This run uses the ASAP7 PDK with modified .lib files. The gates' delay, capacitance and power values were changed, so the results differ from those of the original ASAP7. The other PDK files (.lef, .gds, wire RC) are unchanged.

$ cat src/rtl/ddr_rd_arbiter_pkg.sv
// Shared types and constants for the DDR read-channel arbiter.
// Also intended for reuse by the write-back path.
package ddr_arb_pkg;

    typedef enum logic [1:0] {
        IDLE = 2'd0,
        CMD  = 2'd1,
        DATA = 2'd2
    } state_e;

    localparam int REQ_WFC = 0;
    localparam int REQ_BFC = 1;
    localparam int REQ_DFC = 2;

    localparam int N_REQ_DEF        = 3;
    localparam int DDR_ADDR_LEN_DEF = 32;
    localparam int DATA_W_DEF       = 128;
    localparam int LEN_W_DEF        = 8;

endpackage

$ cat src/rtl/ddr_rd_arbiter_rr_arbiter.sv
// Combinational round-robin pick: search starts at last_idx+1 and wraps,
// so the most recently served requester has the lowest priority.
module rr_arbiter #(
    parameter int N_REQ = 3,
    parameter int IDX_W = 2
) (
    input  logic [N_REQ-1:0] req,
    input  logic [IDX_W-1:0] last_idx,
    output logic [N_REQ-1:0] gnt,
    output logic [IDX_W-1:0] gnt_idx,
    output logic             gnt_vld
);

    int idx;

    always_comb begin
        gnt     = '0;
        gnt_idx = '0;
        gnt_vld = 1'b0;
        idx     = 0;
        for (int k = 1; k <= N_REQ; k++) begin
            idx = (int'(last_idx) + k) % N_REQ;
            if (!gnt_vld && req[idx]) begin
                gnt[idx] = 1'b1;
                gnt_idx  = IDX_W'(idx);
                gnt_vld  = 1'b1;
            end
        end
    end

endmodule

$ cat src/rtl/ddr_rd_arbiter.sv
// Shares the single DDR read channel between the fetch controllers: one
// outstanding burst at a time, beats routed back to the granted requester.
module ddr_rd_arbiter
    import ddr_arb_pkg::*;
#(
    parameter int N_REQ        = N_REQ_DEF,
    parameter int DDR_ADDR_LEN = DDR_ADDR_LEN_DEF,
    parameter int DATA_W       = DATA_W_DEF,
    parameter int LEN_W        = LEN_W_DEF
) (
    input  logic                          clk,
    input  logic                          rst_n,
    input  logic [N_REQ-1:0]              req_valid,
    output logic [N_REQ-1:0]              req_ready,
    input  logic [N_REQ*DDR_ADDR_LEN-1:0] req_addr,
    input  logic [N_REQ*LEN_W-1:0]        req_len,
    output logic                          ddr_ar_valid,
    input  logic                          ddr_ar_ready,
    output logic [DDR_ADDR_LEN-1:0]       ddr_ar_addr,
    output logic [LEN_W-1:0]              ddr_ar_len,
    input  logic                          ddr_r_valid,
    input  logic [DATA_W-1:0]             ddr_r_data,
    input  logic                          ddr_r_last,
    output logic                          ddr_r_ready,
    output logic [N_REQ-1:0]              rsp_valid,
    output logic [DATA_W-1:0]             rsp_data,
    output logic                          rsp_last,
    input  logic [N_REQ-1:0]              rsp_ready,
    output logic [N_REQ-1:0]              grant,
    output logic                          busy,
    output logic                          err_last
);

    localparam int IDX_W = (N_REQ > 1) ? $clog2(N_REQ) : 1;

    state_e                  state_q, state_d;
    logic [DDR_ADDR_LEN-1:0] addr_q, addr_d;
    logic [LEN_W-1:0]        len_q, len_d;
    logic [LEN_W-1:0]        cnt_q, cnt_d;
    logic [N_REQ-1:0]        grant_q, grant_d;
    logic [IDX_W-1:0]        last_grant_q, last_grant_d;
    logic                    err_last_q, err_last_d;

    logic [N_REQ-1:0]        pick_gnt;
    logic [IDX_W-1:0]        pick_idx;
    logic                    pick_vld;

    rr_arbiter #(.N_REQ(N_REQ), .IDX_W(IDX_W)) u_rr (
        .req      (req_valid),
        .last_idx (last_grant_q),
        .gnt      (pick_gnt),
        .gnt_idx  (pick_idx),
        .gnt_vld  (pick_vld)
    );

    always_comb begin
        state_d      = state_q;
        addr_d       = addr_q;
        len_d        = len_q;
        cnt_d        = cnt_q;
        grant_d      = grant_q;
        last_grant_d = last_grant_q;
        err_last_d   = err_last_q;
        req_ready    = '0;
        ddr_ar_valid = 1'b0;
        ddr_r_ready  = 1'b0;
        rsp_valid    = '0;
        rsp_data     = '0;
        rsp_last     = 1'b0;
        case (state_q)
            IDLE: begin
                if (pick_vld) begin
                    req_ready    = pick_gnt;
                    addr_d       = req_addr[int'(pick_idx)*DDR_ADDR_LEN +: DDR_ADDR_LEN];
                    len_d        = req_len[int'(pick_idx)*LEN_W +: LEN_W];
                    cnt_d        = req_len[int'(pick_idx)*LEN_W +: LEN_W];
                    grant_d      = pick_gnt;
                    last_grant_d = pick_idx;
                    state_d      = CMD;
                end
            end
            CMD: begin
                ddr_ar_valid = 1'b1;
                if (ddr_ar_ready) state_d = DATA;
            end
            DATA: begin
                rsp_valid   = grant_q & {N_REQ{ddr_r_valid}};
                ddr_r_ready = |(rsp_ready & grant_q);
                rsp_data    = ddr_r_data;
                rsp_last    = (cnt_q == '0);
                // The beat counter, not ddr_r_last, decides where the burst ends.
                if (ddr_r_valid && ddr_r_ready) begin
                    if (ddr_r_last != rsp_last) err_last_d = 1'b1;
                    if (rsp_last) begin
                        state_d = IDLE;
                        grant_d = '0;
                    end else begin
                        cnt_d = cnt_q - LEN_W'(1);
                    end
                end
            end
            default: state_d = IDLE;
        endcase
    end

    always_ff @(posedge clk or negedge rst_n) begin
        if (!rst_n) begin
            state_q      <= IDLE;
            addr_q       <= '0;
            len_q        <= '0;
            cnt_q        <= '0;
            grant_q      <= '0;
            last_grant_q <= IDX_W'(N_REQ - 1);
            err_last_q   <= 1'b0;
        end else begin
            state_q      <= state_d;
            addr_q       <= addr_d;
            len_q        <= len_d;
            cnt_q        <= cnt_d;
            grant_q      <= grant_d;
            last_grant_q <= last_grant_d;
            err_last_q   <= err_last_d;
        end
    end

    assign ddr_ar_addr = addr_q;
    assign ddr_ar_len  = len_q;
    assign grant       = grant_q;
    assign busy        = (state_q != IDLE);
    assign err_last    = err_last_q;

endmodule

$ cat config.mk
export PLATFORM = asap7
export DESIGN_NAME = ddr_rd_arbiter
export DESIGN_NICKNAME = d
export VERILOG_FILES = /design/src/rtl/ddr_rd_arbiter_pkg.sv /design/src/rtl/ddr_rd_arbiter_rr_arbiter.sv /design/src/rtl/ddr_rd_arbiter.sv
export SDC_FILE = /design/constraint.sdc
export NUM_CORES = 1
export LEC_CHECK = 0
export ABC_AREA = 1
export BC_NLDM_LIB_FILES = /design/modified/asap7sc7p5t_AO_RVT_FF_nldm_211120.lib /design/modified/asap7sc7p5t_INVBUF_RVT_FF_nldm_220122.lib /design/modified/asap7sc7p5t_OA_RVT_FF_nldm_211120.lib /design/modified/asap7sc7p5t_SIMPLE_RVT_FF_nldm_211120.lib /design/modified/asap7sc7p5t_SEQ_RVT_FF_nldm_220123.lib
export BUFFER_PORTS_ARGS = -buffer_cell BUFx2_ASAP7_75t_R
export CAP_MARGIN = 20
export CORE_MARGIN = 3
export CORE_UTILIZATION = 47
export CORNER = BC
export DETAILED_ROUTE_END_ITERATION = 8
export PLACE_DENSITY = 0.85
export RECOVER_POWER = 50
export SYNTH_ARGS = -nofsm -noshare
export SYNTH_HDL_FRONTEND = slang
export SYNTH_SLANG_ARGS = --single-unit
$ cat constraint.sdc
# times in ps, capacitances in fF
create_clock -name clk -period 358 [get_ports clk]
set_clock_uncertainty 15 [all_clocks]
set_input_delay 17.9 -clock clk [delete_from_list [all_inputs] [get_ports clk]]
set_output_delay 17.9 -clock clk [all_outputs]
set_load 5 [all_outputs]
$ cat asap7_excerpts/config.mk
# Excerpt of asap7/config.mk
# A value set with ?= is a default, which the design's own settings replace.
export DONT_USE_CELLS          = *x1p*_ASAP7* *xp*_ASAP7*
export DONT_USE_CELLS          += SDF* ICG*
export PLACE_DENSITY ?= 0.60
export MIN_ROUTING_LAYER       ?= M2
export MIN_CLK_ROUTING_LAYER   ?= M4
export MAX_ROUTING_LAYER       ?= M7
$ cat asap7_excerpts/tech.lef
# Excerpt of asap7/lef/asap7_tech_1x_201209.lef
LAYER M1
  TYPE ROUTING ;
  DIRECTION VERTICAL ;
  PITCH 0.036 ;
  WIDTH 0.018 ;
END M1
LAYER M2
  TYPE ROUTING ;
  DIRECTION HORIZONTAL ;
  WIDTH 0.018 ;
  PITCH 0.045 0.036 ;
END M2
LAYER M3
  TYPE ROUTING ;
  DIRECTION VERTICAL ;
  PITCH 0.036 ;
  WIDTH 0.018 ;
END M3
LAYER M4
  TYPE ROUTING ;
  DIRECTION HORIZONTAL ;
  PITCH 0.048 ;
  WIDTH 0.024 ;
END M4
LAYER M5
  TYPE ROUTING ;
  DIRECTION VERTICAL ;
  PITCH 0.048 ;
  WIDTH 0.024 ;
END M5
LAYER M6
  TYPE ROUTING ;
  DIRECTION HORIZONTAL ;
  PITCH 0.064 ;
  WIDTH 0.032 ;
END M6
LAYER M7
  TYPE ROUTING ;
  DIRECTION VERTICAL ;
  PITCH 0.064 ;
  WIDTH 0.032 ;
  TYPE ROUTING ;
  DIRECTION VERTICAL ;
END M7
# Excerpt of asap7/lef/asap7sc7p5t_28_R_1x_220121a.lef
SITE asap7sc7p5t
  CLASS CORE ;
  SIZE 0.054 BY 0.270 ;
END asap7sc7p5t
$ cat asap7_excerpts/setRC.tcl
# Excerpt of asap7/setRC.tcl
# kohm/um and fF/um, for estimates until the routed wires are extracted.
set_layer_rc -layer M2 -resistance 4.62311E-02 -capacitance 1.84542E-01
set_layer_rc -layer M3 -resistance 3.63251E-02 -capacitance 1.53955E-01
set_layer_rc -layer M4 -resistance 2.03083E-02 -capacitance 1.89434E-01
set_layer_rc -layer M5 -resistance 1.93005E-02 -capacitance 1.71593E-01
set_layer_rc -layer M6 -resistance 1.18619E-02 -capacitance 1.76146E-01
set_layer_rc -layer M7 -resistance 1.25311E-02 -capacitance 1.47030E-01
set_wire_rc -signal -resistance 3.23151E-02 -capacitance 1.73323E-01
set_wire_rc -clock -resistance 5.13971E-02 -capacitance 1.44549E-01
$ cat asap7_excerpts/modified/cells.lib
/* modified .lib: these are not the original PDK's values */
/* Excerpt of the modified library that the flow read. It holds, for a selection of cell families,
   the type with the most total area after synthesis of run 1. Some cells of the worst setup path
   after layout of run 1 are included. Delay tables are given for some arcs of that path, cut to the
   rows and columns near its slews and loads. Further tables are examples, with their first few
   index points only. Units and nominal conditions, the same in each file, are given once. Other
   cells, attributes and tables are omitted. */
/* /design/modified/asap7sc7p5t_AO_RVT_FF_nldm_211120.lib (modified) */
library (asap7sc7p5t_AO_RVT_FF_nldm_211120) {
  delay_model : table_lookup;
  capacitive_load_unit (1,ff);
  leakage_power_unit : "1pW";
  time_unit : "1ps";
  voltage_unit : "1V";
  nom_voltage : 0.77;
  lu_table_template (delay_template_7x7_x1) {
    variable_1 : input_net_transition;
    variable_2 : total_output_net_capacitance;
  }
  cell (AOI21x1_ASAP7_75t_R) {
    area : 0.11664;
    leakage_power () {
      value : 50.0914;
    }
    pin (Y) {
      direction : output;
      function : "(!A1 * !B) + (!A2 * !B)";
      timing () {
        related_pin : "A1";
        timing_sense : negative_unate;
        timing_type : combinational;
        cell_rise (delay_template_7x7_x1) {
          index_1 ("5, 10");
          index_2 ("0.36, 0.72");
          values ( \
            "3.99865, 4.69293", \
            "4.62859, 5.40041" \
          );
        }
      }
    }
    pin (A1) {
      direction : input;
      capacitance : 1.11581;
    }
    pin (A2) {
      direction : input;
      capacitance : 0.980793;
    }
    pin (B) {
      direction : input;
      capacitance : 1.11746;
    }
  }
}
/* /design/modified/asap7sc7p5t_INVBUF_RVT_FF_nldm_220122.lib (modified) */
library (asap7sc7p5t_INVBUF_RVT_FF_nldm_211120) {
  lu_table_template (delay_template_7x7_x1) {
    variable_1 : input_net_transition;
    variable_2 : total_output_net_capacitance;
  }
  cell (BUFx2_ASAP7_75t_R) {
    area : 0.0729;
    leakage_power () {
      value : 60.885;
    }
    pin (Y) {
      direction : output;
      function : "A";
      timing () {
        related_pin : "A";
        timing_sense : positive_unate;
        timing_type : combinational;
        cell_fall (delay_template_7x7_x1) {
          index_1 ("20, 40");
          index_2 ("2.88, 5.76");
          values ( \
            "14.877, 17.6429", \
            "18.4422, 21.3024" \
          );
        }
      }
    }
    pin (A) {
      direction : input;
      capacitance : 0.502027;
    }
  }
  cell (INVx1_ASAP7_75t_R) {
    area : 0.04374;
    leakage_power () {
      value : 28.7023;
    }
    pin (Y) {
      direction : output;
      function : "!A";
    }
    pin (A) {
      direction : input;
      capacitance : 0.738413;
    }
  }
  cell (INVx4_ASAP7_75t_R) {
    area : 0.08748;
    pin (Y) {
      direction : output;
      function : "!A";
      timing () {
        related_pin : "A";
        timing_sense : negative_unate;
        timing_type : combinational;
        cell_fall (delay_template_7x7_x1) {
          index_1 ("20, 40, 80");
          index_2 ("11.52, 23.04, 46.08");
          values ( \
            "9.99593, 14.8592, 24.2059", \
            "12.9564, 19.0496, 28.7392", \
            "16.5985, 24.8195, 37.1416" \
          );
        }
      }
    }
    pin (A) {
      direction : input;
      capacitance : 2.80076;
    }
  }
}
/* /design/modified/asap7sc7p5t_OA_RVT_FF_nldm_211120.lib (modified) */
library (asap7sc7p5t_OA_RVT_FF_nldm_211120) {
  lu_table_template (delay_template_7x7_x1) {
    variable_1 : input_net_transition;
    variable_2 : total_output_net_capacitance;
  }
  cell (OAI21x1_ASAP7_75t_R) {
    area : 0.11664;
    leakage_power () {
      value : 73.2597;
    }
    pin (Y) {
      direction : output;
      function : "(!A1 * !A2) + (!B)";
      timing () {
        related_pin : "A1";
        timing_sense : negative_unate;
        timing_type : combinational;
        cell_rise (delay_template_7x7_x1) {
          index_1 ("5, 10, 20");
          index_2 ("0.72, 1.44");
          values ( \
            "4.2695, 5.34242", \
            "5.11253, 6.16862", \
            "6.51946, 7.82572" \
          );
        }
      }
    }
    pin (A1) {
      direction : input;
      capacitance : 1.20203;
    }
    pin (A2) {
      direction : input;
      capacitance : 1.04655;
    }
    pin (B) {
      direction : input;
      capacitance : 1.33752;
    }
  }
}
/* /design/modified/asap7sc7p5t_SIMPLE_RVT_FF_nldm_211120.lib (modified) */
library (asap7sc7p5t_SIMPLE_RVT_FF_nldm_250407) {
  lu_table_template (delay_template_7x7) {
    variable_1 : input_net_transition;
    variable_2 : total_output_net_capacitance;
  }
  power_lut_template (power_template_7x7) {
    variable_1 : input_transition_time;
    variable_2 : total_output_net_capacitance;
  }
  cell (AND3x1_ASAP7_75t_R) {
    area : 0.08748;
    cell_leakage_power : 52.8755;
    leakage_power () {
      value : 52.8755;
    }
    pin (Y) {
      direction : output;
      function : "(A * B * C)";
      timing () {
        related_pin : "A";
        timing_sense : positive_unate;
        timing_type : combinational;
        cell_rise (delay_template_7x7) {
          index_1 ("5, 10, 20");
          index_2 ("0.72, 1.44, 2.88");
          values ( \
            "11.3844, 13.2347, 16.3941", \
            "12.292, 14.132, 17.2865", \
            "14.0911, 15.9407, 19.1052" \
          );
        }
      }
      internal_power () {
        related_pin : "C";
        rise_power (power_template_7x7) {
          index_1 ("5, 10, 20");
          index_2 ("0.72, 1.44");
          values ( \
            "0.37661, 0.386837", \
            "0.365505, 0.375622", \
            "0.355202, 0.36182" \
          );
        }
      }
    }
    pin (A) {
      direction : input;
      capacitance : 0.659855;
    }
    pin (B) {
      direction : input;
      capacitance : 0.618571;
    }
    pin (C) {
      direction : input;
      capacitance : 0.651871;
    }
  }
  cell (NAND2x1_ASAP7_75t_R) {
    area : 0.08748;
    cell_leakage_power : 60.6089;
    leakage_power () {
      value : 60.6089;
    }
    pin (Y) {
      direction : output;
      function : "(!A) + (!B)";
      timing () {
        related_pin : "A";
        timing_sense : negative_unate;
        timing_type : combinational;
        cell_rise (delay_template_7x7) {
          index_1 ("20, 40, 80");
          index_2 ("0.72, 1.44, 2.88");
          values ( \
            "6.63892, 7.93309, 10.1326", \
            "8.90595, 10.5692, 13.435", \
            "12.2186, 14.4003, 18.1748" \
          );
        }
      }
    }
    pin (A) {
      direction : input;
      capacitance : 0.755286;
    }
    pin (B) {
      direction : input;
      capacitance : 0.756385;
    }
  }
  cell (NAND2x2_ASAP7_75t_R) {
    area : 0.1458;
    pin (Y) {
      direction : output;
      function : "(!A) + (!B)";
      timing () {
        related_pin : "A";
        timing_sense : negative_unate;
        timing_type : combinational;
        cell_rise (delay_template_7x7) {
          index_1 ("40, 80, 160");
          index_2 ("1.44, 2.88, 5.76");
          values ( \
            "8.8438, 10.5312, 13.4267", \
            "12.1398, 14.3369, 18.1434", \
            "17.1334, 20.049, 25.053" \
          );
        }
      }
    }
    pin (A) {
      direction : input;
      capacitance : 1.46936;
    }
    pin (B) {
      direction : input;
      capacitance : 1.55523;
    }
  }
  cell (NOR2x1_ASAP7_75t_R) {
    area : 0.08748;
    cell_leakage_power : 31.6523;
    leakage_power () {
      value : 31.6523;
    }
    pin (Y) {
      direction : output;
      function : "(!A * !B)";
      timing () {
        related_pin : "A";
        timing_sense : negative_unate;
        timing_type : combinational;
        cell_rise (delay_template_7x7) {
          index_1 ("5, 10, 20");
          index_2 ("0.72, 1.44, 2.88");
          values ( \
            "3.63815, 4.65107, 6.63221", \
            "4.29164, 5.33689, 7.32794", \
            "5.13354, 6.37977, 8.59215" \
          );
        }
      }
      internal_power () {
        related_pin : "B";
        rise_power (power_template_7x7) {
          index_1 ("5, 10, 20");
          index_2 ("0.72, 1.44, 2.88");
          values ( \
            "0.49536, 0.506808, 0.516015", \
            "0.482633, 0.492126, 0.504637", \
            "0.480383, 0.4852, 0.493179" \
          );
        }
      }
    }
    pin (A) {
      direction : input;
      capacitance : 0.827974;
    }
    pin (B) {
      direction : input;
      capacitance : 0.839184;
    }
  }
  cell (OR2x2_ASAP7_75t_R) {
    area : 0.08748;
    cell_leakage_power : 85.4392;
    leakage_power () {
      value : 85.4392;
    }
    pin (Y) {
      direction : output;
      function : "(A) + (B)";
      timing () {
        related_pin : "A";
        timing_sense : positive_unate;
        timing_type : combinational;
        cell_rise (delay_template_7x7) {
          index_1 ("10, 20");
          index_2 ("46.08, 92.16");
          values ( \
            "44.0153, 79.2872", \
            "45.7213, 80.9912" \
          );
        }
      }
    }
    pin (A) {
      direction : input;
      capacitance : 0.424848;
    }
    pin (B) {
      direction : input;
      capacitance : 0.423311;
    }
  }
  cell (TIEHIx1_ASAP7_75t_R) {
    area : 0.04374;
    cell_leakage_power : 0.838901;
    leakage_power () {
      value : 0.838901;
    }
    pin (H) {
      direction : output;
      function : "1";
    }
  }
  cell (XOR2x2_ASAP7_75t_R) {
    area : 0.16038;
    cell_leakage_power : 140.371;
    leakage_power () {
      value : 140.371;
    }
    pin (Y) {
      direction : output;
      function : "(A * !B) + (!A * B)";
      timing () {
        related_pin : "A";
        timing_sense : non_unate;
        timing_type : combinational;
        cell_rise (delay_template_7x7) {
          index_1 ("5, 10, 20");
          index_2 ("1.44, 2.88");
          values ( \
            "12.4396, 13.8318", \
            "13.2298, 14.6242", \
            "14.604, 15.9996" \
          );
        }
      }
    }
    pin (A) {
      direction : input;
      capacitance : 0.946035;
    }
    pin (B) {
      direction : input;
      capacitance : 1.02765;
    }
  }
}
/* /design/modified/asap7sc7p5t_SEQ_RVT_FF_nldm_220123.lib (modified) */
library (asap7sc7p5t_SEQ_RVT_FF_nldm_220123) {
  lu_table_template (delay_template_7x7) {
    variable_1 : input_net_transition;
    variable_2 : total_output_net_capacitance;
  }
  power_lut_template (passive_power_template_7x1) {
    variable_1 : input_transition_time;
  }
  cell (DFFASRHQNx1_ASAP7_75t_R) {
    area : 0.37908;
    leakage_power () {
      value : 184.951;
    }
    pin (QN) {
      direction : output;
      function : "IQN";
      timing () {
        related_pin : "CLK";
        timing_sense : non_unate;
        timing_type : rising_edge;
        cell_fall (delay_template_7x7) {
          index_1 ("10, 20, 40");
          index_2 ("1.44, 2.88");
          values ( \
            "41.9779, 48.2945", \
            "44.7739, 51.0991", \
            "48.9207, 55.2367" \
          );
        }
      }
    }
    pin (CLK) {
      direction : input;
      capacitance : 0.503152;
      internal_power () {
        when : "(!D * !RESETN * !SETN * !QN)";
        rise_power (passive_power_template_7x1) {
          index_1 ("5, 10, 20");
          values ( \
            "0.29436, 0.290101, 0.285975" \
          );
        }
      }
    }
    pin (D) {
      direction : input;
      capacitance : 0.623429;
    }
    pin (RESETN) {
      direction : input;
      capacitance : 0.802909;
    }
    pin (SETN) {
      direction : input;
      capacitance : 1.16446;
    }
    ff (IQN,IQNN) {
      clear : "!SETN";
      clocked_on : "CLK";
      next_state : "!D";
      preset : "!RESETN";
    }
  }
}
Results with the modified .lib:
# The excerpt's cells in the synthesized netlist of run 1
[synth_cell_usage] cell="DFFASRHQNx1" n=56 total_area_um2=21.228
[synth_cell_usage] cell="AND3x1" n=134 total_area_um2=11.722
[synth_cell_usage] cell="NOR2x1" n=93 total_area_um2=8.136
[synth_cell_usage] cell="NAND2x1" n=75 total_area_um2=6.561
[synth_cell_usage] cell="OAI21x1" n=56 total_area_um2=6.532
[synth_cell_usage] cell="INVx1" n=71 total_area_um2=3.106
[synth_cell_usage] cell="BUFx2" n=37 total_area_um2=2.697
[synth_cell_usage] cell="AOI21x1" n=23 total_area_um2=2.683
[synth_cell_usage] cell="NAND2x2" n=11 total_area_um2=1.604
[synth_cell_usage] cell="OR2x2" n=4 total_area_um2=0.350
[synth_cell_usage] cell="XOR2x2" n=2 total_area_um2=0.321
[synth_cell_usage] cell="INVx4" n=3 total_area_um2=0.262
[synth_cell_usage] cell="TIEHIx1" n=1 total_area_um2=0.044
[synth_cell_usage] cell="other types (20)" n=112 total_area_um2=13.399
[synth_cell_usage] cell="all cells" n=678 total_area_um2=78.645

# Cell delays on the worst setup path of the routed design of run 1
# With extracted wires. A load is pins plus wire; the timer also models wire resistance, so a delay can differ from the table's value at that load.
[layout_launch] kind="register to output" launch_clock_arrival_ps=32.5
[layout_arcs] cell="DFFASRHQNx1" pins="CLK->QN" edge_in_out="rise->fall" input_wire_delay_ps=0.0 input_slew_ps=17.9 fanout=2 load_fF=2.28 cell_delay_ps=47.8
[layout_arcs] cell="NAND2x1" pins="A->Y" edge_in_out="fall->rise" input_wire_delay_ps=0.1 input_slew_ps=24.1 fanout=3 load_fF=2.22 cell_delay_ps=9.7
[layout_arcs] cell="OR2x2" pins="A->Y" edge_in_out="rise->rise" input_wire_delay_ps=0.3 input_slew_ps=11.6 fanout=41 load_fF=47.98 cell_delay_ps=38.7
[layout_arcs] cell="INVx1" pins="A->Y" edge_in_out="rise->fall" input_wire_delay_ps=12.1 input_slew_ps=99.9 fanout=36 load_fF=34.58 cell_delay_ps=75.1
[layout_arcs] cell="NAND2x2" pins="A->Y" edge_in_out="fall->rise" input_wire_delay_ps=1.0 input_slew_ps=137.4 fanout=2 load_fF=4.92 cell_delay_ps=21.5
[layout_arcs] cell="INVx4" pins="A->Y" edge_in_out="rise->fall" input_wire_delay_ps=0.7 input_slew_ps=24.4 fanout=16 load_fF=20.33 cell_delay_ps=10.9
[layout_arcs] cell="BUFx2" pins="A->Y" edge_in_out="fall->fall" input_wire_delay_ps=6.6 input_slew_ps=31.6 fanout=1 load_fF=5.69 cell_delay_ps=19.2
[layout_path_end] arrival_ps=277.1 t_required_ps=325.1 setup_slack_ps=48.0

Results with the modified .lib:
==> impl_metrics.csv, run 1 <==
group,metric,value,unit
status,run_status,"complete, but fails checks",
status,violations,"capacitance limit",
floorplanning,core,164,um2
critical_path,setup.worst_path.start,"state_q[1]",
clock_tree,clock_path_buffers,2,
sta,relSlewSlack,0.245,
placed_design,dpl-instance-area,111,um2
floorplanning,initial_core_util,0.480,
route,antenna_left,0,
clock_tree,cts_tree,"done",
synthesis,yosysWarnings,1,
clock_tree,cts_setup_buffers,0,
sta,min_period_over_period,0.866,
critical_path,worstSetupPathType,"flop to output port",
global_routing,grt_overflow,0,
clock_tree,clk_latency,33,ps
critical_path,r2r_end,"cnt_q[4]",
floorplanning,rows,47,
power_and_ir_drop,vdd_drop_max,9.81,mV
critical_path,worst_setup_path_end_kind,"output port",
sta,slew_viol_final,0,
synthesis,synth.avg_cell_area,0.116,um2
final_layout,final_cell_area,136,um2
synthesis,netlist_area,78.6,um2
route,drt_iter0_markers,248,
final_layout,synthToLayoutAreaGrowth,72.7,%
global_routing,grt_max_degree,132,
critical_path,cp-start-kind,"flop",
power_and_ir_drop,swShare,0.543,
placed_design,placement.io_buffers,440,
min_path,hp-class,"primary input to asynchronous set/reset pin",
route,vias,11000,
critical_path,r2r-start,"state_q[0]",
route,routed_wire_length_per_instance,3.32,um
clock_tree,cts_sinks,56,
flow_run,cap_violations,1,
route,wl_m4,1.23,mm
power_and_ir_drop,powerDensity,27000,mW/mm2
power_and_ir_drop,power.leakage,58.3,nW
sta,final_hold_viol_count,0,
sta,setup_viol_count_final,0,
sta,max_freq,3.23,GHz
final_layout,antennaDiodeCount,0,
floorplanning,fp.dieW,18.9,um
sta,fin_tns_setup,0,ps
route,drc_errors,0,
power_and_ir_drop,power_switching,0.00199,W
route,viasPerCell,7.10,
clock_tree,cts_made_buffers,5,
placed_design,gp_congestion,0.603,
route,wl_m2,1.23,mm
placed_design,hpwl,3.21,mm
sta,fin_crit,310,ps
route,drt-pass1-iter-count,4,
critical_path,setup.worst_path.end,"req_ready[2]",
route,dr_wl_m3,2.27,mm
sta,grt_setup_unrepaired,"false",
final_layout,drive_above_1_share,0.576,
final_layout,fill_cells,606,
critical_path,required,325,ps
critical_path,cp.arrival,277,ps
critical_path,cp_max_fo,41,
final_layout,fin_nets,1715,
power_and_ir_drop,p_comb_frac,0.842,
power_and_ir_drop,clockPowerShare,0.034,
synthesis,ys_ff_latch,56,
sta,tightest_slew,241,ps
global_routing,grt_pass1_wl,6.25,mm
clock_tree,clk_pin_slew,20,ps
critical_path,reg2reg_slack,60,ps
synthesis,synth_cells,678,
global_routing,grt_pass1_vias,9078,
route,wirelength,5.15,mm
power_and_ir_drop,seqPwrFrac,0.125,
floorplanning,die-area,359,um2
synthesis,synth_cell_type_count,33,
global_routing,track_usage,0.144,
floorplanning,die_h,18.9,um
clock_tree,root_buffer,"BUFx4",
clock_tree,htreeDepth,2,
synthesis,synth_seq_area_share,0.270,
power_and_ir_drop,internal_power,0.00168,W
floorplanning,ioPinCount,441,
critical_path,rr_worst_depth,13,
==> synthesized netlist by cell type, drive strengths merged <==
cell       count  share of area
AND2           1         0.0019
NOR3           3         0.0061
AOI21         23          0.034
INV           77          0.045
NAND2         86           0.10
AOI22         14          0.026
XNOR2          1         0.0020
AO21          23          0.026
AND3         134           0.15
OAI22          3         0.0056
BUF           57          0.068
OR4            1         0.0013
OA211          1         0.0015
XOR2           3         0.0063
DFFASRHQN     56           0.27
NOR2          98           0.11
AOI221         1         0.0026
OAI21         56          0.083
NAND3          5          0.010
OA21          27          0.035
OR5            3         0.0044
TIEHI          1        0.00056
OR2            4         0.0044
==> logic make-up after synthesis <==
logic type                count (synthesis)  share of synthesized area
DFF                                      56                      0.270
buffers and inverters                   134                      0.114
xor gates and xnor gates                  4                    0.00834
other                                     1                   0.000556
AOI/OAI and AO/OA                       148                      0.213
and+or+nand+nor                         335                      0.394
==> metrics by stage <==
stage / util / total power, W / hold WS (ps) / std cells / worst slack, ps
finish: 0.829 / 0.00367 / 0.887 / 1550 / 48.0
global route: 0.829 / 0.00374 / 1.31 / 1550 / 43.8
detailed placement: 0.680 / 0.00275 / 7.28 / 1215 / 132
CTS: 0.794 / 0.00332 / -20.2 / 1470 / 108
global placement: 0.678 / 0.00272 / 7.09 / 1214 / 125
floorplan: - / 0.00234 / -22.9 / 733 / 199
==> layout make-up <==
cell class / instances / area (um2) / share of cell area
timing repair buffer: 773 / 56.8 / 0.418
tap: 94 / 2.74 / 0.0202
inverter: 77 / 3.56 / 0.0262
clock buffer: 6 / 0.583 / 0.00429
multi-input combinational: 487 / 48.4 / 0.356
clock inverter: 1 / 0.102 / 0.000751
tie: 56 / 2.45 / 0.0180
sequential: 56 / 21.2 / 0.156
==> cell usage in the layout (no fill, tap or decap), drive strengths merged <==
| cell type | instances |
|---|---|
| AND2 | 1 |
| AND3 | 134 |
| AO21 | 23 |
| AOI21 | 23 |
| AOI22 | 14 |
| AOI221 | 1 |
| BUF | 779 |
| DFFASRHQN | 56 |
| INV | 78 |
| NAND2 | 86 |
| NAND3 | 5 |
| NOR2 | 98 |
| NOR3 | 3 |
| OA21 | 27 |
| OA211 | 1 |
| OAI21 | 56 |
| OAI22 | 3 |
| OR2 | 4 |
| OR4 | 1 |
| OR5 | 3 |
| TIEHI | 56 |
| XNOR2 | 1 |
| XOR2 | 3 |
==> what timing repair did <==
action                    4_1_cts  5_1_grt
hold buffers                  248       80
hold endpoints to repair      108       30
resized for setup               0        0
==> critical path, cell delays in order (launching register included) <==
cell and delay [ps]:
DFFASRHQNx1 48, NAND2x1 10, OR2x2 39, INVx1 75, NAND2x2 22, INVx4 11
BUFx2 19
==> power by group through the flow <==
stage          Combinational [W]  Sequential (W)  Clock [W]
4_1_cts                  0.00277        0.000439   0.000119
2_1_floorplan            0.00191        0.000426          0
3_3_place_gp             0.00228        0.000443          0
3_5_place_dp             0.00231        0.000444          0
6_report                 0.00309        0.000457   0.000123
5_1_grt                  0.00316        0.000458   0.000125
==> flip-flops by register name (all words and copies together) (netlist names) <==
register	count
err_last	1
grant	3
ddr_ar_len	8
state_q	2
last_grant_q	2
cnt_q	8
ddr_ar_addr	32
==> worst min path at each step <==
stage | start | endpoint | slack [ps] | cells after the start
2_1_floorplan | rst_n | last_grant_q[1] | -23 | 0
3_3_place_gp | req_addr[75] | ddr_ar_addr[11] | 7 | 3
3_5_place_dp | req_addr[75] | ddr_ar_addr[11] | 7 | 3
4_1_cts | req_addr[20] | ddr_ar_addr[20] | -20 | 4
5_1_grt | req_addr[53] | ddr_ar_addr[21] | 1 | 8
6_report | rst_n | ddr_ar_addr[5] | 0.9 | 3
==> per-layer routing <==
layer,up-vias,part of all wire,global-route usage
M1,3717,-,-
M2,5374,0.24,0.230
M3,1578,0.44,0.274
M4,327,0.24,0.147
M5,2,0.081,0.0613
M6,0,0.0012,0
M7,-,0,0
Note: power is estimated with default switching activity, not from simulation.
==> run 2: changes to the inputs <==
--- a/config.mk
+++ b/config.mk
@@ -5,15 +5,14 @@
 export SDC_FILE = /design/constraint.sdc
 export NUM_CORES = 1
 export LEC_CHECK = 0
-export ABC_AREA = 1
 export BC_NLDM_LIB_FILES = /design/modified/asap7sc7p5t_AO_RVT_FF_nldm_211120.lib /design/modified/asap7sc7p5t_INVBUF_RVT_FF_nldm_220122.lib /design/modified/asap7sc7p5t_OA_RVT_FF_nldm_211120.lib /design/modified/asap7sc7p5t_SIMPLE_RVT_FF_nldm_211120.lib /design/modified/asap7sc7p5t_SEQ_RVT_FF_nldm_220123.lib
 export BUFFER_PORTS_ARGS = -buffer_cell BUFx2_ASAP7_75t_R
 export CAP_MARGIN = 20
 export CORE_MARGIN = 3
-export CORE_UTILIZATION = 47
+export CORE_UTILIZATION = 45
 export CORNER = BC
 export DETAILED_ROUTE_END_ITERATION = 8
-export PLACE_DENSITY = 0.85
+export PLACE_DENSITY = 0.87
 export RECOVER_POWER = 50
 export SYNTH_ARGS = -nofsm -noshare
 export SYNTH_HDL_FRONTEND = slang
Results with the modified .lib:
==> run 2 against run 1 <==
  * The flow finishes with violations (hold timing, capacitance limit)
  * Sequential share of layout area rose by 2.2 points
  * Combinational power fell by 34%
  * Synthesized area fell by 12%
  * Cell count fell by 12%
  * Critical path depth fell by 2
  * Worst hold slack got worse by 2.4 ps
  * First-iteration DRC count rose by 60%
  * Register-to-register slack improved by 35 ps
  * Global-route usage rose by 0.35 points
==> impl_metrics.csv, run 2 <==
group,metric,value,unit
status,run_status,"complete, but fails checks",
status,violations,"hold timing, capacitance limit",
critical_path,critPathSlowestCell,"BUFx2",
route,vias,10200,
critical_path,rr_worst_depth,9,
sta,tightest_slew,288,ps
flow_run,cap_violations,2,
sta,fin_crit,307,ps
final_layout,fin_util,0.815,
final_layout,final_common_cell,"BUFx2",
synthesis,synth_ff_type,"DFFASRHQNx1",
critical_path,slowest_delay,89,ps
final_layout,layout_common_cells,"681 x BUFx2, 152 x AND3x1, 63 x AO21x1",
floorplanning,fp.dieW,18.4,um
synthesis,async_flop_share,1.00,
final_layout,fin_nets,1527,
synthesis,synth_seq_area_share,0.307,
global_routing,use_m4,0.162,
sta,slew_viol_final,0,
power_and_ir_drop,p_comb_frac,0.780,
power_and_ir_drop,vdd_drop_max,7.62,mV
synthesis,synth_area_leaders,"DFFASRHQNx1 31%, AND3x1 19%, AO21x1 8.0%, AND2x2 6.5%, BUFx2 4.6%",
global_routing,grt_overflow,0,
clock_tree,clk_pin_slew,21,ps
final_layout,antennaDiodeCount,0,
route,drt-pass1-iter-count,4,
floorplanning,die_h,18.4,um
clock_tree,clk_latency,35,ps
sta,min_period_over_period,0.856,
power_and_ir_drop,seqPwrFrac,0.171,
min_path,hp-class,"primary input to flop",
critical_path,cp-start-kind,"flop",
power_and_ir_drop,power_switching,0.00135,W
final_layout,drive_above_1_share,0.627,
placed_design,hpwl,3.05,mm
floorplanning,core,146,um2
synthesis,ys_ff_latch,56,
floorplanning,ioPinCount,441,
global_routing,grt_use_m2,0.228,
power_and_ir_drop,internal_power,0.00126,W
critical_path,crit_chain,"INVx2, BUFx2, AND3x1, BUFx2",
sta,fin_tns_setup,0,ps
critical_path,crit_top_cell,"BUFx2",
route,antenna_left,0,
global_routing,busiest_layer,"M3",
global_routing,track_usage,0.147,
power_and_ir_drop,power.leakage,50.7,nW
synthesis,netlist_area,69.1,um2
global_routing,grt_pass1_vias,8613,
power_and_ir_drop,swShare,0.516,
placed_design,gp_congestion,0.589,
global_routing,grt_pass1_wl,6.04,mm
synthesis,synth_cells,587,
synthesis,synthTopCellsByCount,"152 x AND3x1, 63 x AO21x1, 62 x INVx1, 56 x DFFASRHQNx1, 51 x AND2x2",
synthesis,yosysWarnings,1,
critical_path,worstSetupPathType,"flop to output port",
floorplanning,rows,44,
clock_tree,clock_path_buffers,2,
synthesis,synth_top_area_frac,0.307,
route,viasPerCell,7.52,
floorplanning,die-area,338,um2
final_layout,largest_reg_flops,32,
clock_tree,htreeDepth,2,
sta,final_hold_viol_count,1,
min_path,hold_path_startpoint,"ddr_ar_ready",
global_routing,grt_max_degree,135,
clock_tree,cts_tree,"done",
clock_tree,cts_sinks,56,
min_path,holdPathEnd,"state_q[0]",
floorplanning,initial_core_util,0.472,
synthesis,synth.largest_area_cell,"DFFASRHQNx1",
critical_path,cp_max_fo,133,
critical_path,r2r-start,"last_grant_q[1]",
power_and_ir_drop,powerDensity,21900,mW/mm2
placed_design,dp.cells,1110,
synthesis,synth.avg_cell_area,0.118,um2
placed_design,placement.io_buffers,440,
critical_path,worst_setup_path_end_kind,"output port",
critical_path,required,325,ps
min_path,hold_path_depth,6,
global_routing,use_m3,0.271,
final_layout,final_cells,1357,
route,drc_errors,0,
clock_tree,cts_made_buffers,5,
sta,relSlewSlack,0.0991,
critical_path,reg2reg_slack,95,ps
route,drt_iter0_markers,398,
sta,setup_viol_count_final,0,
critical_path,cp.arrival,274,ps
clock_tree,root_buffer,"BUFx4",
critical_path,r2r_end,"ddr_ar_len[6]",
synthesis,synth_cell_type_count,34,
final_layout,synthToLayoutAreaGrowth,72.5,%
synthesis,synth.most_common_cell,"AND3x1",
route,wirelength,4.76,mm
sta,max_freq,3.26,GHz
power_and_ir_drop,clockPowerShare,0.049,
route,routed_wire_length_per_instance,3.50,um
sta,grt_setup_unrepaired,"false",
sta,hold-worst-slack,-1.51,ps
==> run 2: cell types whose count changed in the layout (fill, tap and decap cells not counted), sizes merged, moves of 16 or more <==
cell   previous run  this run
BUF             779       687
NOR2             98         8
NAND2            86        11
AND2              1        52
OAI21            56         5
AO21             23        64
AND3            134       152
AND4              0        18
AO221             0        18
AOI21            23         7
==> run 2: cell type report <==
class / count / area [um2]
Multi-Input combinational cell: 405 / 39.7
Clock inverter: 3 / 0.292
Tie cell: 56 / 2.45
Timing Repair Buffer: 682 / 49.7
Fill cell: 573 / 27.1
Sequential cell: 56 / 21.2
Inverter: 62 / 2.73
Tap cell: 88 / 2.57
Clock buffer: 5 / 0.510
==> run 2: worst max-delay path by stage <==
stage / startpoint / cells past startpoint / endpoint
after floorplan: last_grant_q[1] / 8 / ddr_ar_addr[10]
final: state_q[1] / 4 / rsp_data[116]
after CTS: last_grant_q[1] / 5 / req_ready[1]
after global routing: state_q[1] / 4 / rsp_data[80]
after global placement: last_grant_q[1] / 6 / cnt_q[4]
after detailed placement: last_grant_q[1] / 6 / cnt_q[4]
==> run 2: worst max-delay path: cells and delay by family, from the launching register on <==
family | cells | cell delay [ps]
buf+inv | 3 | 109
simple gates | 1 | 30
flops | 1 | 48
==> run 2: kinds of logic after synthesis <==
| logic type | synth area share |
|---|---|
| xor gates and xnor gates | 0.00232 |
| DFF | 0.307 |
| AOI/OAI and AO/OA | 0.248 |
| other | 0.000633 |
| and+or+nand+nor | 0.324 |
| buffers and inverters | 0.118 |
==> run 2: power groups by stage <==
stage               Combinational [W]  Sequential, W  Clock [W]
CTS                           0.00190       0.000431   0.000124
detailed placement            0.00161       0.000437          0
finish                        0.00204       0.000446   0.000129
floorplan                     0.00127       0.000423          0
global route                  0.00208       0.000448   0.000131
global placement              0.00160       0.000433          0
==> run 2: what timing repair did <==
| item | CTS | global route |
|---|---|---|
| hold buffers | 224 | 15 |
| setup buffers | 0 | 0 |
| gates resized for setup | 0 | 0 |
| endpoints found under the hold margin | 107 | 8 |
==> run 2: metrics by stage <==
step                hold WS (ps)  setup slack, ps  area [um2]  power [W]
floorplan                  -22.9              186        71.5    0.00170
global placement            9.19              146         101    0.00203
detailed placement          9.41              143         101    0.00205
CTS                        -1.36              104         118    0.00246
global route              -0.248             54.9         119    0.00266
finish                     -1.51             51.4         119    0.00262
==> run 2: metal layers <==
metal  part of all wire  vias to the layer above  routed length (um)
M4                 0.27                      401                1280
M7              0.00084                        -                   4
M2                 0.21                     4754                1020
M6              0.00042                        2                   2
M5                 0.10                        8                 477
M3                 0.41                     1673                1970
M1                    -                     3366                   -
==> run 3: changes to the inputs <==
--- a/config.mk
+++ b/config.mk
@@ -12,7 +12,7 @@
 export CORE_UTILIZATION = 45
 export CORNER = BC
 export DETAILED_ROUTE_END_ITERATION = 8
-export PLACE_DENSITY = 0.87
+export PLACE_DENSITY = 0.85
 export RECOVER_POWER = 50
 export SYNTH_ARGS = -nofsm -noshare
 export SYNTH_HDL_FRONTEND = slang
Results with the modified .lib:
==> run 3 against run 2 <==
  * Flip-flop and latch count stayed put
  * Die area unchanged
  * Power shrank 2.3%
  * Clock power down 4%
  * Sequential power rose by 2%
  * Wire length down 7.4%
  * Fmax up 9.4%
  * Clock-buffer cell count did not move
  * Register-to-register slack worse by 7 ps
  * The run ends with hold timing unresolved
  * Worst setup slack gained 26 ps
  * Combinational power decreased by 3%
==> impl_metrics.csv, run 3 (synthesized netlist as in run 2, its figures left out) <==
group,metric,value,unit
placed_design,gp_congestion,0.574,
sta,setup_viol_count_final,0,
flow_run,cap_violations,0,
global_routing,grt_pass1_wl,5.83,mm
placed_design,hpwl,2.97,mm
sta,grt_setup_unrepaired,"false",
sta,relSlewSlack,0.359,
clock_tree,clock_path_buffers,2,
placed_design,dpl-instance-area,101,um2
final_layout,fill_cells,527,
power_and_ir_drop,seqPwrFrac,0.178,
clock_tree,clk_latency,34,ps
floorplanning,rows,44,
power_and_ir_drop,power.leakage,50.8,nW
route,vias,9902,
final_layout,final_cell_area,119,um2
critical_path,critPathSlowestCell,"INVx1",
floorplanning,die_h,18.4,um
critical_path,cp-start-kind,"flop",
final_layout,synthToLayoutAreaGrowth,72.7,%
route,drc_errors,0,
floorplanning,ioPinCount,441,
global_routing,track_usage,0.141,
placed_design,placement.io_buffers,440,
sta,max_freq,3.57,GHz
global_routing,grt_overflow,0,
route,viasPerCell,7.30,
sta,tightest_slew,205,ps
power_and_ir_drop,power_switching,0.00131,W
power_and_ir_drop,clockPowerShare,0.048,
final_layout,antennaDiodeCount,0,
route,antenna_left,0,
sta,fin_tns_setup,0,ps
status,run_status,"complete, but fails checks",
sta,slew_viol_final,0,
power_and_ir_drop,p_comb_frac,0.774,
clock_tree,htreeDepth,2,
critical_path,slowest_delay,81,ps
status,violations,"hold timing",
route,drt-pass1-iter-count,4,
clock_tree,cts_made_buffers,5,
final_layout,largest_reg_flops,32,
global_routing,grt_pass1_vias,8644,
sta,final_hold_viol_count,1,
critical_path,worst_setup_path_end_kind,"output port",
critical_path,cp_max_fo,60,
floorplanning,initial_core_util,0.472,
power_and_ir_drop,vdd_drop_max,7.32,mV
route,wirelength,4.40,mm
route,routed_wire_length_per_instance,3.24,um
power_and_ir_drop,powerDensity,21400,mW/mm2
route,drt_iter0_markers,301,
final_layout,final_common_cell,"BUFx2",
final_layout,layout_common_cells,"678 x BUFx2, 152 x AND3x1, 63 x AO21x1",
clock_tree,cts_tree,"done",
sta,min_period_over_period,0.783,
clock_tree,root_buffer,"BUFx4",
sta,fin_crit,280,ps
final_layout,drive_above_1_share,0.626,
critical_path,crit_chain,"INVx1, BUFx6f, AND3x1, BUFx2",
floorplanning,fp.dieW,18.4,um
clock_tree,cts_sinks,56,
min_path,hp-class,"primary input to flop",
global_routing,grt_max_degree,121,
sta,hold-worst-slack,-0.755,ps
critical_path,cp.arrival,247,ps
critical_path,worstSetupPathType,"flop to output port",
power_and_ir_drop,internal_power,0.00124,W
floorplanning,die-area,338,um2
clock_tree,clk_pin_slew,21,ps
critical_path,required,325,ps
floorplanning,core,146,um2
final_layout,fin_nets,1527,
power_and_ir_drop,swShare,0.513,
==> run 3: area by class of cell <==
class	count	area, um2	share of cell area
tie cells	56	2.45	0.0205
clock inverters	3	0.248	0.00208
inverters	62	2.71	0.0227
well taps	88	2.57	0.0215
flip-flops and latches	56	21.2	0.178
multi-input cells	405	39.7	0.333
repair buffers	682	49.9	0.418
clock buffers	5	0.510	0.00428
==> run 3: timing repair <==
action                                 4_1_cts  5_1_grt
endpoints found under the hold margin      107       15
resized for setup                            0        0
hold buffers                               225       13
setup buffers                                0        0
==> run 3: power by group through the flow <==
stage | registers [W] | clock network (W) | logic (W)
floorplan | 0.000423 | 0 | 0.00127
global placement | 0.000444 | 0 | 0.00159
detailed placement | 0.000446 | 0 | 0.00160
CTS | 0.000441 | 0.000120 | 0.00189
global route | 0.000456 | 0.000127 | 0.00203
finish | 0.000454 | 0.000124 | 0.00198
==> run 3: path summary, 6_finish.rpt <==
kind	from	endpoint	slack [ps]	cells past startpoint
worst max-delay path	state_q[1]	rsp_data[89]	78	4
worst min-delay path	ddr_ar_ready	state_q[0]	-0.8	6
worst max register to register	state_q[0]	ddr_ar_len[0]	88	9
worst min register to register	cnt_q[2]	cnt_q[2]	29	2
max in group asynchronous	rst_n	last_grant_q[1]	270	4
min in group asynchronous	rst_n	ddr_ar_addr[21]	2	4
==> run 3: per-layer routing <==
layer | vias to the layer above | GRT usage | wire length, um
M6 | 0 | 0 | 1
M4 | 305 | 0.140 | 1110
M1 | 3366 | - | -
M2 | 4731 | 0.232 | 1040
M7 | - | 0 | 0
M5 | 2 | 0.0700 | 392
M3 | 1498 | 0.257 | 1860
==> run 3: metrics by stage <==
stage | power [W] | instances | utilization | setup WS (ps)
final | 0.00255 | 1357 | 0.815 | 77.7
after global routing | 0.00261 | 1357 | 0.815 | 72.2
after CTS | 0.00245 | 1344 | 0.809 | 102
after detailed placement | 0.00205 | 1111 | 0.692 | 132
after global placement | 0.00204 | 1111 | 0.692 | 136
after floorplan | 0.00170 | 642 | - | 186
==> run 3: worst max-delay path, delay by kind of cell (launching register included) <==
kind,cells,cell delay [ps]
buf+inv,3,127
simple gates,1,17
flops,1,47
